==> config.mk <==
export PLATFORM = ihp-sg13g2
export DESIGN_NAME = tcni_receiver
export DESIGN_NICKNAME = d
export VERILOG_FILES = /design/src/rtl/tcni_pkg.sv /design/src/rtl/tcni_cycle_counter.sv /design/src/rtl/tcni_receiver.sv
export SDC_FILE = /design/constraint.sdc
export NUM_CORES = 1
export LEC_CHECK = 0
export BUFFER_PORTS_ARGS = -buffer_cell sg13g2_buf_4
export CAP_MARGIN = 0
export CORE_AREA = 25 25 260 263
export DETAILED_ROUTE_END_ITERATION = 6
export DIE_AREA = 0 0 285 288
export HOLD_SLACK_MARGIN = 0.1
export SLEW_MARGIN = 20
export SYNTH_ARGS = -nofsm -noshare
export SYNTH_HDL_FRONTEND = slang
export SYNTH_SLANG_ARGS = --single-unit
export TNS_END_PERCENT = 5
==> constraint.sdc <==
create_clock -name clock_in -period 8.5 [get_ports clock_in]
set_input_delay 1.275 -clock clock_in [delete_from_list [all_inputs] [get_ports clock_in]]
set_output_delay 1.275 -clock clock_in [all_outputs]
set_load 0.05 [all_outputs]
==> src/rtl/tcni_pkg.sv <==
// ---------------------------------------------------------------------------
// tcni_pkg
// Shared definitions for the TCNI receiver (and sender):
//   - tcni_recv_state : receiver FSM state encoding
//   - STATUS_*        : status codes presented on the receiver status port
//   - HDR_LEN_LSB     : low bit of the payload length field in a header flit
//   - WB_WORD/WB_NONE : byte write-enable patterns
//   - to_status()     : maps a receiver state to its status code
// ---------------------------------------------------------------------------
package tcni_pkg;

  typedef enum logic [2:0] {
    ST_IDLE     = 3'd0,
    ST_RECV     = 3'd1,
    ST_DONE     = 3'd2,
    ST_DRAIN    = 3'd3,
    ST_OVERFLOW = 3'd4
  } tcni_recv_state;

  localparam logic [2:0] STATUS_IDLE     = 3'd0;
  localparam logic [2:0] STATUS_RECV     = 3'd1;
  localparam logic [2:0] STATUS_DONE     = 3'd2;
  localparam logic [2:0] STATUS_DRAIN    = 3'd3;
  localparam logic [2:0] STATUS_OVERFLOW = 3'd4;

  // Length field occupies [HDR_LEN_LSB +: LEN_WIDTH] of the header flit;
  // everything above it is ignored.
  localparam int HDR_LEN_LSB = 0;

  localparam logic [3:0] WB_WORD = 4'b1111;
  localparam logic [3:0] WB_NONE = 4'b0000;

  function automatic logic [2:0] to_status(input tcni_recv_state st);
    logic [2:0] code;
    code = STATUS_IDLE;
    case (st)
      ST_IDLE:     code = STATUS_IDLE;
      ST_RECV:     code = STATUS_RECV;
      ST_DONE:     code = STATUS_DONE;
      ST_DRAIN:    code = STATUS_DRAIN;
      ST_OVERFLOW: code = STATUS_OVERFLOW;
      default:     code = STATUS_IDLE;
    endcase
    return code;
  endfunction

endpackage

==> src/rtl/tcni_cycle_counter.sv <==
// ---------------------------------------------------------------------------
// tcni_cycle_counter
// Free-running cycle counter, increments every clock and wraps to 0.
// Shared between the TCNI receiver and sender for timestamps.
// Ports:
//   clock_in  - clock
//   reset_in  - asynchronous, active-high reset (clears the count)
//   count_out - current count
// ---------------------------------------------------------------------------
module tcni_cycle_counter #(
  parameter int WIDTH = 32
) (
  input  logic             clock_in,
  input  logic             reset_in,
  output logic [WIDTH-1:0] count_out
);

  logic [WIDTH-1:0] count_d;
  logic [WIDTH-1:0] count_q;

  always_comb begin
    count_d = count_q + WIDTH'(1);
  end

  // NOTE: state is updated with non-blocking assignments so every flop
  // samples the pre-edge values of the others, independent of block order.
  always_ff @(posedge clock_in or posedge reset_in) begin
    if (reset_in) count_q <= '0;
    else          count_q <= count_d;
  end

  assign count_out = count_q;

endmodule

==> src/rtl/tcni_receiver.sv <==
// ---------------------------------------------------------------------------
// tcni_receiver
// Receives packets (header flit + <length> payload flits) from the network
// and writes the payload as consecutive words into a software-provided
// receive buffer. Packets longer than the buffer are drained and flagged as
// overflow. Software releases DONE/OVERFLOW with ack_in.
//
// Optional feature macro: TCNI_RECV_TIMESTAMP_EN
//   defined   -> recv_time_out holds the cycle count at header acceptance
//   undefined -> recv_time_out is constant 0 (no capture register)
//
// Ports:
//   clock_in, reset_in    - clock, asynchronous active-high reset
//   flit_in/_valid_in     - network flit and its valid
//   flit_ready_out        - receiver can accept a flit
//   addr_out/data_out     - memory byte address / write data (registered)
//   wb_out                - byte write enables, 4'b1111 for one cycle per write
//   buffer_location_in    - word-aligned receive buffer base (MMIO)
//   buffer_size_in        - buffer capacity in words (MMIO)
//   ack_in                - software releases a completed/overflowed packet
//   status                - receiver state code
//   recv_size_out         - length field of the last header
//   recv_time_out         - header arrival timestamp (see macro above)
// ---------------------------------------------------------------------------
module tcni_receiver
  import tcni_pkg::*;
#(
  parameter int MEMORY_BUS_WIDTH = 32,
  parameter int LEN_WIDTH        = 16
) (
  input  logic                          clock_in,
  input  logic                          reset_in,
  input  logic [MEMORY_BUS_WIDTH-1:0]   flit_in,
  input  logic                          flit_valid_in,
  output logic                          flit_ready_out,
  output logic [MEMORY_BUS_WIDTH-1:0]   addr_out,
  output logic [MEMORY_BUS_WIDTH-1:0]   data_out,
  output logic [3:0]                    wb_out,
  input  logic [MEMORY_BUS_WIDTH-1:2]   buffer_location_in,
  input  logic [LEN_WIDTH-1:0]          buffer_size_in,
  input  logic                          ack_in,
  output logic [2:0]                    status,
  output logic [LEN_WIDTH-1:0]          recv_size_out,
  output logic [MEMORY_BUS_WIDTH-1:0]   recv_time_out
);

  localparam int W = MEMORY_BUS_WIDTH;

  tcni_recv_state       state_d,     state_q;
  logic [W-1:2]         base_d,      base_q;
  logic [LEN_WIDTH-1:0] len_d,       len_q;
  logic [LEN_WIDTH-1:0] idx_d,       idx_q;
  logic [LEN_WIDTH-1:0] recv_size_d, recv_size_q;
  logic [W-1:0]         addr_d,      addr_q;
  logic [W-1:0]         data_d,      data_q;
  logic [3:0]           wb_d,        wb_q;

  logic [W-1:0]         cycle_count;
  logic                 accept;
  logic [LEN_WIDTH-1:0] hdr_len;
  logic [LEN_WIDTH-1:0] idx_inc;

  tcni_cycle_counter #(
    .WIDTH (W)
  ) u_cycle_counter (
    .clock_in  (clock_in),
    .reset_in  (reset_in),
    .count_out (cycle_count)
  );

  // Ready depends only on registered state, gated low while in reset.
  assign flit_ready_out = ~reset_in &
                          ((state_q == ST_IDLE) | (state_q == ST_RECV) |
                           (state_q == ST_DRAIN));
  assign accept  = flit_valid_in & flit_ready_out;
  assign hdr_len = flit_in[HDR_LEN_LSB +: LEN_WIDTH];
  assign idx_inc = idx_q + LEN_WIDTH'(1);

`ifdef TCNI_RECV_TIMESTAMP_EN
  logic [W-1:0] time_d, time_q;
`else
  // The counter is still built for REQ-level reuse; only the capture is dropped.
  logic unused_cycle_count;
  assign unused_cycle_count = ^cycle_count;
`endif

  // NOTE: every signal assigned here gets a default first; a path that
  // leaves one unassigned would infer a latch.
  always_comb begin
    state_d     = state_q;
    base_d      = base_q;
    len_d       = len_q;
    idx_d       = idx_q;
    recv_size_d = recv_size_q;
    addr_d      = addr_q;
    data_d      = data_q;
    wb_d        = WB_NONE;
`ifdef TCNI_RECV_TIMESTAMP_EN
    time_d      = time_q;
`endif

    unique case (state_q)
      ST_IDLE: begin
        if (accept) begin
          // MMIO values are latched here so later changes do not touch
          // the packet in flight.
          base_d      = buffer_location_in;
          len_d       = hdr_len;
          recv_size_d = hdr_len;
          idx_d       = '0;
`ifdef TCNI_RECV_TIMESTAMP_EN
          time_d      = cycle_count;
`endif
          if (hdr_len == '0)                 state_d = ST_DONE;
          else if (hdr_len > buffer_size_in) state_d = ST_DRAIN;
          else                               state_d = ST_RECV;
        end
      end

      ST_RECV: begin
        if (accept) begin
          // Full-width add so the byte address wraps modulo 2^W.
          addr_d = {base_q, 2'b00} + (W'(idx_q) << 2);
          data_d = flit_in;
          wb_d   = WB_WORD;
          idx_d  = idx_inc;
          if (idx_inc == len_q) state_d = ST_DONE;
        end
      end

      ST_DRAIN: begin
        if (accept) begin
          idx_d = idx_inc;
          if (idx_inc == len_q) state_d = ST_OVERFLOW;
        end
      end

      ST_DONE, ST_OVERFLOW: begin
        if (ack_in) state_d = ST_IDLE;
      end

      default: state_d = ST_IDLE;
    endcase
  end

  always_ff @(posedge clock_in or posedge reset_in) begin
    if (reset_in) begin
      state_q     <= ST_IDLE;
      base_q      <= '0;
      len_q       <= '0;
      idx_q       <= '0;
      recv_size_q <= '0;
      addr_q      <= '0;
      data_q      <= '0;
      wb_q        <= WB_NONE;
    end else begin
      state_q     <= state_d;
      base_q      <= base_d;
      len_q       <= len_d;
      idx_q       <= idx_d;
      recv_size_q <= recv_size_d;
      addr_q      <= addr_d;
      data_q      <= data_d;
      wb_q        <= wb_d;
    end
  end

`ifdef TCNI_RECV_TIMESTAMP_EN
  always_ff @(posedge clock_in or posedge reset_in) begin
    if (reset_in) time_q <= '0;
    else          time_q <= time_d;
  end
  assign recv_time_out = time_q;
`else
  assign recv_time_out = '0;
`endif

  assign addr_out      = addr_q;
  assign data_out      = data_q;
  assign wb_out        = wb_q;
  assign status        = to_status(state_q);
  assign recv_size_out = recv_size_q;

endmodule

# After elaboration in Yosys (flattened, before gate mapping)

Index checks and enable logic that the tools add are counted.

Add/subtract/negate cells: 2
Order comparisons: 1
Equality and inequality tests: 12
Mux-type cells: 15
Bitwise logic cells: 5
Reduce and logical (&&, ||, !) cells: 9

Operators by type and width:

| cell                  | count |
|---|---|
| $add 32x18->32        | 1 |
| $mux 16               | 2 |
| $pmux 16 s2           | 1 |
| $pmux 3 s4            | 2 |
| $mux 3                | 6 |
| $add 16x1->16 const B | 1 |
| $eq 16x16->1          | 1 |
| $gt 16x16->1          | 1 |
| $logic_not 16->1      | 1 |
| $mux 4                | 2 |
| $ne 2x2->1 const B    | 4 |
| $eq 3x2->1 const B    | 2 |
| $ne 2x1->1 const B    | 3 |
| $reduce_and 6->1      | 1 |
| $mux 2                | 2 |
| $reduce_and 2->1      | 2 |
| $reduce_or 2->1       | 2 |
| $eq 3x1->1 const B    | 1 |
| $eq 3x3->1 const B    | 1 |
| $logic_not 3->1       | 1 |
| $reduce_and 3->1      | 1 |
| $and 1x1->1           | 2 |
| $or 1x1->1            | 2 |
| $reduce_bool 2->1     | 1 |
| $not 1->1             | 1 |

Bits in registers: 133
Bits of input ports: 82
Output and inout port bits: 120
Logic and storage cells: 51

# Logic depth before layout (Yosys ltp)

Gate-level depths: netlist (run 1).

Depth after elaboration: 7
Depth in mapped cells: 12
Mapped depth without buffers: 8

# Worst setup path before layout (run 1)

OpenSTA, ideal clock, no wires.

Path type: input port to output port
Start: input reset_in
End: output flit_ready_out
Arrival: 1.733 ns
Required time: 7.225 ns
Path slack: 5.492 ns
Stages: 2
Path buffers: 0
Cell sequence: nor2_1 -> nor2b_1

Longest elaborated chain between the ends: 2

RTL lines:

| element         | line                | text |
|---|---|---|
| start, declared | tcni_receiver.sv:32 | `input logic reset_in,` |
| $not 1->1       | tcni_receiver.sv:72 | `assign flit_ready_out = ~reset_in &` |
| $and 1x1->1     | tcni_receiver.sv:72 |  |
| end, declared   | tcni_receiver.sv:35 | `output logic flit_ready_out,` |

No other way between the ends.

# Worst setup path after layout (run 1)

Ends and elaborated chain as after synthesis.

==> results.ini, run 1 <==
[clock_network]
tritoncts = built
cts_made_buffers = 49
cts_resized = 0
cts_sinks = 128
ctsHtreeMaxLevel = 5
clkTransAtPathRegs_ns = 0.02
clock_path_buffers = 3
cts_setup_buffers = 0
cts-root-buf = buf_8
clkLatencyLatePin_ns = 0.37
hold_buffers = 0

[pwr]
ir_drop_mv = 3.837
p_int_mw = 2.155
share_seq_of_total_power = 0.422
cellPowerDensity_nw_per_um2 = 182.1
combPwrFrac = 0.327
p_leak_nw = 2484
clock_power_share = 0.251
switchingPower_uw = 991.9
switching_share = 0.3150

[floorplan]
fp-row-count = 62
initial_core_util = 0.2475
fp.dieArea_sq_um = 82080
dieWidth_um = 285
nWellTaps = 0
fp.dieH_um = 288
fp.coreArea_sq_um = 54900
io_pins = 202

[drt]
first_pass_iters = 4
routed_wl_um = 33850
wl_per_cell_um = 32.77
antenna_left = 0
vias = 6244
drc = 0
vias_per_cell = 6.045
drt-initial-drc-count = 321

[timing]
clock.fmax_mhz = 332.3
fin_crit_sh = 0.3540
setup_viol = 0
rsz0062_at_grt = false
slew_headroom = 0.8124
hold_violations = 0
tightest_slew_ns = 0.4704
final_max_slew_viol_count = 0
holdWs_ns = 0.2833
fin_setup_tns_ns = 0
period_minus_slack_ns = 3.009
layout_setup_ws_ns = 5.491
drv_fanout = 1
finalClockSkew_ns = 0.006490

[synth]
synth_area_sq_um = 13590
synthCells = 808
ys_ff_latch = 128
yosysUniqueCellTypes = 38
avgSynthCellArea_sq_um = 16.81
yosysWarnings = 1
yosysSeqAreaShare = 0.4615

[final_layout]
diodes = 0
areaGrowthSynthToFinish_pct = 27.32
final_common_cell = buf_4
nFillCells = 3540
drive_gt1_frac = 0.2188
layout.nets = 1117
final_cell_mix = 167 x buf_4, 128 x dfrbpq_1, 80 x nand2_1
area.sequential_sq_um = 6271
multiInputGateArea_sq_um = 6200
stdcell_count = 1033

[place]
gp_congestion = 0.5530
place_ws_ns = 5.496
port_buffers = 167
placed_cells = 984
dpl.hpwl_um = 27830

[outcome]
violations = max-fanout violations
status = finished with violations

[setup_path]
required_ns = 7.22
arrival_ns = 1.73
worst_setup_path_end_kind = output port
crit_fanout = 3
startpoint_type = primary input
path_class = in -> out

[grt]
grt_max_degree = 17
grt_pass1_wl_um = 49740
antenna_found_initial = 0
track_usage = 0.05396
grt_pass1_vias = 6569
grt_remaining_overflow = 0

[flow_run]
drv_cap = 0

[worst_hold_path]
hp-class = reg -> reg

[per-stage QoR]
step	power, mW	utilization	instance area [sq um]
finish	3.149	0.3151	17300
floorplan	2.002	-	13830
global placement	2.366	0.2877	15790
CTS	3.176	0.3151	17300
detailed placement	2.382	0.2877	15790
global route	3.299	0.3151	17300
[routing by layer]
layer	up-vias	routed length [um]	GRT usage
Metal4	0	802	0.002668
Metal1	3265	-	-
Metal5	-	0	0
Metal3	109	15840	0.09111
Metal2	2870	17210	0.1252
[cell usage after synthesis]
library cell / n / area, sq um
a21o_1: 18 / 228.6
a21o_2: 1 / 14.52
a21oi_1: 16 / 145.2
a21oi_2: 2 / 29.03
a221oi_1: 10 / 145.2
a22oi_1: 6 / 65.09
and2_1: 18 / 163.3
and3_1: 3 / 38.10
and4_1: 5 / 72.58
buf_1: 71 / 515.3
buf_16: 1 / 45.36
buf_2: 5 / 45.36
buf_4: 3 / 43.55
buf_8: 13 / 306.6
dfrbpq_1: 128 / 6271
inv_1: 28 / 152.4
mux2_1: 74 / 1343
nand2_1: 80 / 580.6
nand2_2: 2 / 21.77
nand2b_1: 20 / 181.4
nand3_1: 36 / 326.6
nand3b_1: 7 / 88.91
nand4_1: 18 / 196.0
nor2_1: 35 / 254.0
nor2_2: 1 / 10.89
nor2b_1: 19 / 172.4
nor3_1: 17 / 154.2
nor3_2: 1 / 16.33
nor4_1: 12 / 130.6
nor4_2: 2 / 43.55
o21ai_1: 79 / 716.7
or2_1: 6 / 54.43
or2_2: 1 / 10.89
or3_1: 3 / 38.10
or4_1: 10 / 145.2
tielo: 1 / 7.258
xnor2_1: 44 / 638.7
xor2_1: 12 / 174.2
[sequential cells by signal, summed over array words and instances (netlist names)]
signal         cells
data_out          32
base_q            30
idx_q             16
wb_out             1
recv_size_out     16
addr_out          30
state_q            3
[power groups by stage]
stage	Clock (mW)	Sequential (mW)	Combinational [mW]
final	0.790	1.33	1.03
after global routing	0.830	1.36	1.11
after CTS	0.796	1.33	1.05
after detailed placement	0	1.34	1.05
after global placement	0	1.33	1.03
after floorplan	0	1.56	0.446
[final timing paths]
path	start	to	slack, ns	cells after the start
setup / recovery	reset_in	flit_ready_out	5.49	4
hold / removal	addr_out[3]$_DFFE_PP0P_	addr_out[3]$_DFFE_PP0P_	0.28	2
setup reg to reg	idx_q[1]$_DFFE_PP0P_	state_q[1]$_DFFE_PP0P_	6.26	9
hold reg to reg	addr_out[3]$_DFFE_PP0P_	addr_out[3]$_DFFE_PP0P_	0.28	2
max in group asynchronous	reset_in	addr_out[22]$_DFFE_PP0P_	6.09	7
min in group asynchronous	reset_in	data_out[17]$_DFFE_PP0P_	1.25	2
[final cells by class]
| type | count | area share |
|---|---|---|
| Timing Repair Buffer | 236 | 0.1691 |
| Inverter | 28 | 0.008811 |
| Clock buffer | 49 | 0.08695 |
| Multi-Input combinational cell | 558 | 0.3584 |
| Tie cell | 34 | 0.01426 |
| Sequential cell | 128 | 0.3625 |
[critical path, cell delays in order]
cell and delay, ns:
buf_4 0.06, nor2_1 0.11, nor2b_1 0.15, buf_4 0.14
[kinds of logic after synthesis]
| kind of cell | after synthesis | share of synthesized area |
|---|---|---|
| DFF | 128 | 0.4615 |
| and+or+nand+nor | 296 | 0.1987 |
| muxes | 74 | 0.09883 |
| AOI/OAI and AO/OA | 132 | 0.09894 |
| other | 1 | 0.0005342 |
| xor gates and xnor gates | 56 | 0.05983 |
| buffers and inverters | 121 | 0.08160 |
Note: power is estimated with default switching activity, not from simulation.
==> run 2: changes to the inputs <==
--- a/config.mk
+++ b/config.mk
@@ -5,11 +5,12 @@
 export SDC_FILE = /design/constraint.sdc
 export NUM_CORES = 1
 export LEC_CHECK = 0
+export ABC_AREA = 1
 export BUFFER_PORTS_ARGS = -buffer_cell sg13g2_buf_4
 export CAP_MARGIN = 0
-export CORE_AREA = 25 25 260 263
+export CORE_AREA = 25 25 247 250
 export DETAILED_ROUTE_END_ITERATION = 6
-export DIE_AREA = 0 0 285 288
+export DIE_AREA = 0 0 272 275
 export HOLD_SLACK_MARGIN = 0.1
 export SLEW_MARGIN = 20
 export SYNTH_ARGS = -nofsm -noshare
==> constraint.sdc (replaced) <==
create_clock -name clock_in -period 2.95 [get_ports clock_in]
set_input_delay 0.4425 -clock clock_in [delete_from_list [all_inputs] [get_ports clock_in]]
set_output_delay 0.4425 -clock clock_in [all_outputs]
set_load 0.05 [all_outputs]
==> results.ini, run 2 <==
[setup_path]
crit_buf_inv = 0
crit_fanout = 8
crit_slowest_cell = nor2b_1
crit_top_cell = nand2_1
slowest_delay_ns = 0.29
path_class = reg -> reg
startpoint_type = flop
worst_setup_path_end_kind = flop
required_ns = 3.21
path_cells = nand2_1, o21ai_1, nand2_1, nand3_1, nand3_1, nand2_1, nand3_1, nand2_1, nand3_1, nand2_1, nand2_1, nand2_2, nand3_1, nor2b_1, nand3_1, nand2_1, nand2_1, nand2_1
arrival_ns = 2.56
critical-path-top-delay-family = simple AND/OR/NAND/NOR gates

[final_layout]
drive_gt1_frac = 0.2240
final_cell_mix = 167 x buf_4, 165 x nand2_1, 128 x dfrbpq_1
diodes = 0
areaGrowthSynthToFinish_pct = 32.78
nFillCells = 3211
layout.nets = 1111
largest_reg_flops = 32
final_common_cell = buf_4
fin_area_sq_um = 16150

[timing]
rsz0062_at_grt = false
hold_violations = 0
fin_crit_sh = 0.7808
fin_setup_tns_ns = 0
tightest_slew_ns = 0.2872
final_max_slew_viol_count = 0
setup_viol = 0
slew_headroom = 0.8855
clock.fmax_mhz = 434.2
finalClockSkew_ns = 0.01575
drv_fanout = 1
period_minus_slack_ns = 2.303

[pwr]
ir_drop_mv = 6.609
switchingPower_mw = 2.687
p_int_mw = 5.986
share_seq_of_total_power = 0.425
switching_share = 0.3098
combPwrFrac = 0.316
clock_power_share = 0.259
p_leak_nw = 2191
cellPowerDensity_nw_per_um2 = 537.2

[place]
gp_congestion = 0.5612
port_buffers = 167
dpl.hpwl_um = 25330
place_area_sq_um = 14640

[synth]
yosysMostFrequentCell = nand2_1
yosysSeqAreaShare = 0.5156
synthFlopType = dfrbpq_1
ys_ff_latch = 128
synth_area_leaders = dfrbpq_1 52%, nand2_1 9.8%, o21ai_1 6.6%
synth_area_sq_um = 12160
synth_top_area_cell = dfrbpq_1
synthSimpleGateAreaFrac = 0.2002
synth_comb_area_leader = simple AND/OR/NAND/NOR gates
synth-compound-area-share = 0.1007
avgSynthCellArea_sq_um = 15.38
yosysWarnings = 1
muxShareOfSynthArea = 0.05072
synth_common_cells = 165 x nand2_1, 128 x dfrbpq_1, 89 x o21ai_1, 83 x inv_1, 59 x buf_1
synth_xor_area_frac = 0.04893
synthCells = 791
yosys.area.top_type_share = 0.5156
yosysUniqueCellTypes = 27

[clock_network]
clock_path_buffers = 3
cts_setup_buffers = 0
ctsHtreeMaxLevel = 5
clkLatencyLatePin_ns = 0.37
cts_resized = 0
cts_sinks = 128
cts-root-buf = buf_8
clkTransAtPathRegs_ns = 0.03
hold_buffers = 0
tritoncts = built
cts_made_buffers = 49

[floorplan]
nWellTaps = 0
io_pins = 202
fp.dieH_um = 275
initial_core_util = 0.2464
fp-row-count = 59
fp.dieArea_sq_um = 74800
dieWidth_um = 272
fp.coreArea_sq_um = 49350

[drt]
drc = 0
vias = 5630
vias_per_cell = 5.482
routed_wl_um = 30370
antenna_left = 0
drt-initial-drc-count = 218
wl_per_cell_um = 29.57
first_pass_iters = 4

[grt]
antenna_found_initial = 0
track_usage = 0.05390
grt_remaining_overflow = 0
grt_pass1_vias = 6039
grt_pass1_wl_um = 44520
grt_max_degree = 17

[outcome]
status = finished with violations
violations = max-fanout violations

[flow_run]
drv_cap = 0

[worst_hold_path]
hp-class = in -> reg

## run 2: cell count changes in the layout (fill, tap and decap cells not counted), moves of 15 or more
cell / before / now
mux2_1: 74 / 34
nand2_1: 80 / 165
and2_1: 18 / 2
a21oi_1: 16 / 35
nor2_1: 35 / 52
inv_1: 28 / 82
xnor2_1: 44 / 29
a21o_1: 18 / 1
buf_1: 69 / 51
## run 2: path summary, 6_finish.rpt
check                                           end  cells after the start  slack, ns                    start
hold / removal               base_q[22]$_DFFE_PP0P_                      3       0.25   buffer_location_in[22]
max in group asynchronous  data_out[16]$_DFFE_PP0P_                      8       1.33                 reset_in
setup reg to reg           addr_out[30]$_DFFE_PP0P_                     18       0.65     idx_q[0]$_DFFE_PP0P_
setup / recovery           addr_out[30]$_DFFE_PP0P_                     18       0.65     idx_q[0]$_DFFE_PP0P_
min in group asynchronous   addr_out[2]$_DFFE_PP0P_                      3       0.55                 reset_in
hold reg to reg             addr_out[4]$_DFFE_PP0P_                      2       0.29  addr_out[4]$_DFFE_PP0P_
## run 2: cells by family after synthesis
family,Yosys count
xor+xnor,41
simple gates,306
mux,34
flops,128
other cells,1
buf+inv,148
compound gates,133
## run 2: cell type report
| cell class | instances | area [sq um] | area share |
|---|---|---|---|
| flip-flops and latches | 128 | 6271 | 0.3883 |
| multi-input cells | 514 | 4872 | 0.3017 |
| repair buffers | 218 | 2794 | 0.1730 |
| clock buffers | 49 | 1504 | 0.09315 |
| inverters | 84 | 460.9 | 0.02854 |
| tie cells | 34 | 246.8 | 0.01528 |
## run 2: per-layer routing
layer / up-vias / part of all wire / global-route usage / routed length, um
Metal1: 3073 / - / - / -
Metal4: 0 / 0.0088 / 0 / 267
Metal2: 2513 / 0.48 / 0.1173 / 14600
Metal3: 44 / 0.51 / 0.09945 / 15500
Metal5: - / 0 / 0 / 0
## run 2: tightest hold or removal path, delay by kind of cell
family	cells	cell delay, ns
AO/OA/AOI/OAI	1	0.03
AND/OR/NAND/NOR	1	0.06
buffers and inverters	1	0.06
## run 2: power groups by stage
stage	clock, mW	combinational [mW]	sequential, mW
final	2.25	2.74	3.69
after global placement	0	2.75	3.70
after floorplan	0	1.06	4.38
after global routing	2.38	2.97	3.76
after CTS	2.29	2.79	3.70
after detailed placement	0	2.78	3.71
## run 2: per-stage QoR
stage                 util  power [mW]  hold WS, ns  std cells  worst slack (ns)
floorplan                -       5.439       0.2756        824           0.02607
global placement    0.2967       6.456       0.2813        978            0.7665
detailed placement  0.2967       6.486       0.2845        978            0.6326
CTS                 0.3272       8.772       0.2257       1027            0.6112
global route        0.3272       9.103       0.1906       1027            0.2353
finish              0.3272       8.675       0.2504       1027            0.6467
==> run 3: changes to the inputs <==
--- a/config.mk
+++ b/config.mk
@@ -5,12 +5,12 @@
 export SDC_FILE = /design/constraint.sdc
 export NUM_CORES = 1
 export LEC_CHECK = 0
-export ABC_AREA = 1
+export ABC_AREA = 0
 export BUFFER_PORTS_ARGS = -buffer_cell sg13g2_buf_4
 export CAP_MARGIN = 0
-export CORE_AREA = 25 25 247 250
+export CORE_AREA = 25 25 260 263
 export DETAILED_ROUTE_END_ITERATION = 6
-export DIE_AREA = 0 0 272 275
+export DIE_AREA = 0 0 285 288
 export HOLD_SLACK_MARGIN = 0.1
 export SLEW_MARGIN = 20
 export SYNTH_ARGS = -nofsm -noshare
==> constraint.sdc (replaced) <==
create_clock -name clock_in -period 2.2 [get_ports clock_in]
set_input_delay 0.33 -clock clock_in [delete_from_list [all_inputs] [get_ports clock_in]]
set_output_delay 0.33 -clock clock_in [all_outputs]
set_load 0.05 [all_outputs]
==> results.ini, run 3 (synthesis results as in run 1) <==
[outcome]
status = finished with violations
violations = max-fanout violations

[drt]
drt-initial-drc-count = 205
vias = 6257
metal3WireLength_um = 16070
first_pass_iters = 4
routed_wl_um = 34130
wl_metal4_um = 595
antenna_left = 0
vias_per_cell = 6.005
highest_layer = Metal4
wl_per_cell_um = 32.76
drc = 0
wl_metal2_um = 17470

[grt]
grt_remaining_overflow = 0
grt_pass1_vias = 6525
grt_pass1_wl_um = 50230
grt_max_degree = 17
track_usage = 0.05442
antenna_found_initial = 0

[floorplan]
nWellTaps = 0
fp.coreArea_sq_um = 54900
fp.dieH_um = 288
fp-row-count = 62
io_pins = 202
initial_core_util = 0.2475
dieWidth_um = 285
fp.dieArea_sq_um = 82080

[final_layout]
nFillCells = 3566
largest_reg_flops = 32
diodes = 0
areaGrowthSynthToFinish_pct = 28.05
final_cell_mix = 170 x buf_4, 128 x dfrbpq_1, 80 x nand2_1
final_common_cell = buf_4
layout.nets = 1126
drive_gt1_frac = 0.2255
stdcell_count = 1042

[timing]
finalClockSkew_ns = 0.007123
tightest_slew_ns = 0.3137
final_max_slew_viol_count = 0
slew_headroom = 0.8749
layout_setup_ws_ns = 0.2577
hold_violations = 0
fin_crit_sh = 0.8829
rsz0062_at_grt = false
clock.fmax_mhz = 514.8
fin_setup_tns_ns = 0
setup_viol = 0
drv_fanout = 1
period_minus_slack_ns = 1.942

[clock_network]
ctsHtreeMaxLevel = 5
clock_path_buffers = 3
cts-root-buf = buf_8
cts_setup_buffers = 0
cts_sinks = 128
cts_made_buffers = 49
tritoncts = built
clkTransAtPathRegs_ns = 0.03
cts_resized = 0
hold_buffers = 0
clkLatencyLatePin_ns = 0.37

[worst_hold_path]
hp-class = in -> reg

[setup_path]
slowest_delay_ns = 0.25
crit_slowest_cell = dfrbpq_1
crit_fanout = 7
path_cells = nor2_2, o21ai_1, a221oi_1, a221oi_1, a21o_2, a21o_1, buf_1, a21o_1, nand3_1
required_ns = 2.43
path_class = reg -> reg
worst_setup_path_end_kind = flop
startpoint_type = flop
arrival_ns = 2.17

[place]
port_buffers = 167
dpl.hpwl_um = 28310
place_ws_ns = 0.3000
gp_congestion = 0.5548
placed_cells = 993

[pwr]
cellPowerDensity_nw_per_um2 = 698.9
finalPower_mw = 12.16
p_leak_nw = 2470
ir_drop_mv = 9.284

[flow_run]
drv_cap = 0

==> run 3: per-stage QoR <==
stage,hold WS [ns],util,cell area [sq um]
3_3_place_gp,0.2762,0.2894,15890
4_1_cts,0.1206,0.3169,17400
3_5_place_dp,0.2789,0.2895,15890
5_1_grt,0.1150,0.3169,17400
2_1_floorplan,0.2991,-,13830
6_report,0.1547,0.3169,17400
==> run 3: per-layer routing <==
metal	global-route usage	vias up
Metal1	-	3293
Metal2	0.1277	2886
Metal3	0.09223	78
Metal4	0.0008211	0
Metal5	0	-
==> run 3: critical path: cells and delay by family, from the launching register on <==
kind,cells,cell delay (ns)
AO/OA/AOI/OAI,6,1.21
buffers and inverters,1,0.18
AND/OR/NAND/NOR,2,0.16
flip-flops,1,0.25
==> run 3: cell type report <==
cell class | instances | area [sq um] | area share
clock buffer | 49 | 1504 | 0.08646
sequential | 128 | 6271 | 0.3605
timing repair buffer | 245 | 3021 | 0.1737
inverter | 28 | 154.2 | 0.008865
tie | 34 | 246.8 | 0.01418
multi-input combinational | 558 | 6200 | 0.3564
==> run 3: final timing paths <==
kind | startpoint | end | slack, ns | depth (start not counted)
hold / removal | flit_in[30] | data_out[30]$_DFFE_PP0P_ | 0.15 | 2
hold reg to reg | addr_out[12]$_DFFE_PP0P_ | addr_out[12]$_DFFE_PP0P_ | 0.28 | 2
setup reg to reg | idx_q[1]$_DFFE_PP0P_ | addr_out[20]$_DFFE_PP0P_ | 0.26 | 9
max in group asynchronous | reset_in | addr_out[6]$_DFFE_PP0P_ | 1.35 | 5
setup / recovery | idx_q[1]$_DFFE_PP0P_ | addr_out[20]$_DFFE_PP0P_ | 0.26 | 9
min in group asynchronous | reset_in | idx_q[6]$_DFFE_PP0P_ | 0.25 | 2
==> run 3: report_power, final <==
group	internal (mW)	switching (mW)
registers	4.53	0.592
logic	1.66	2.36
clock network	2.15	0.869
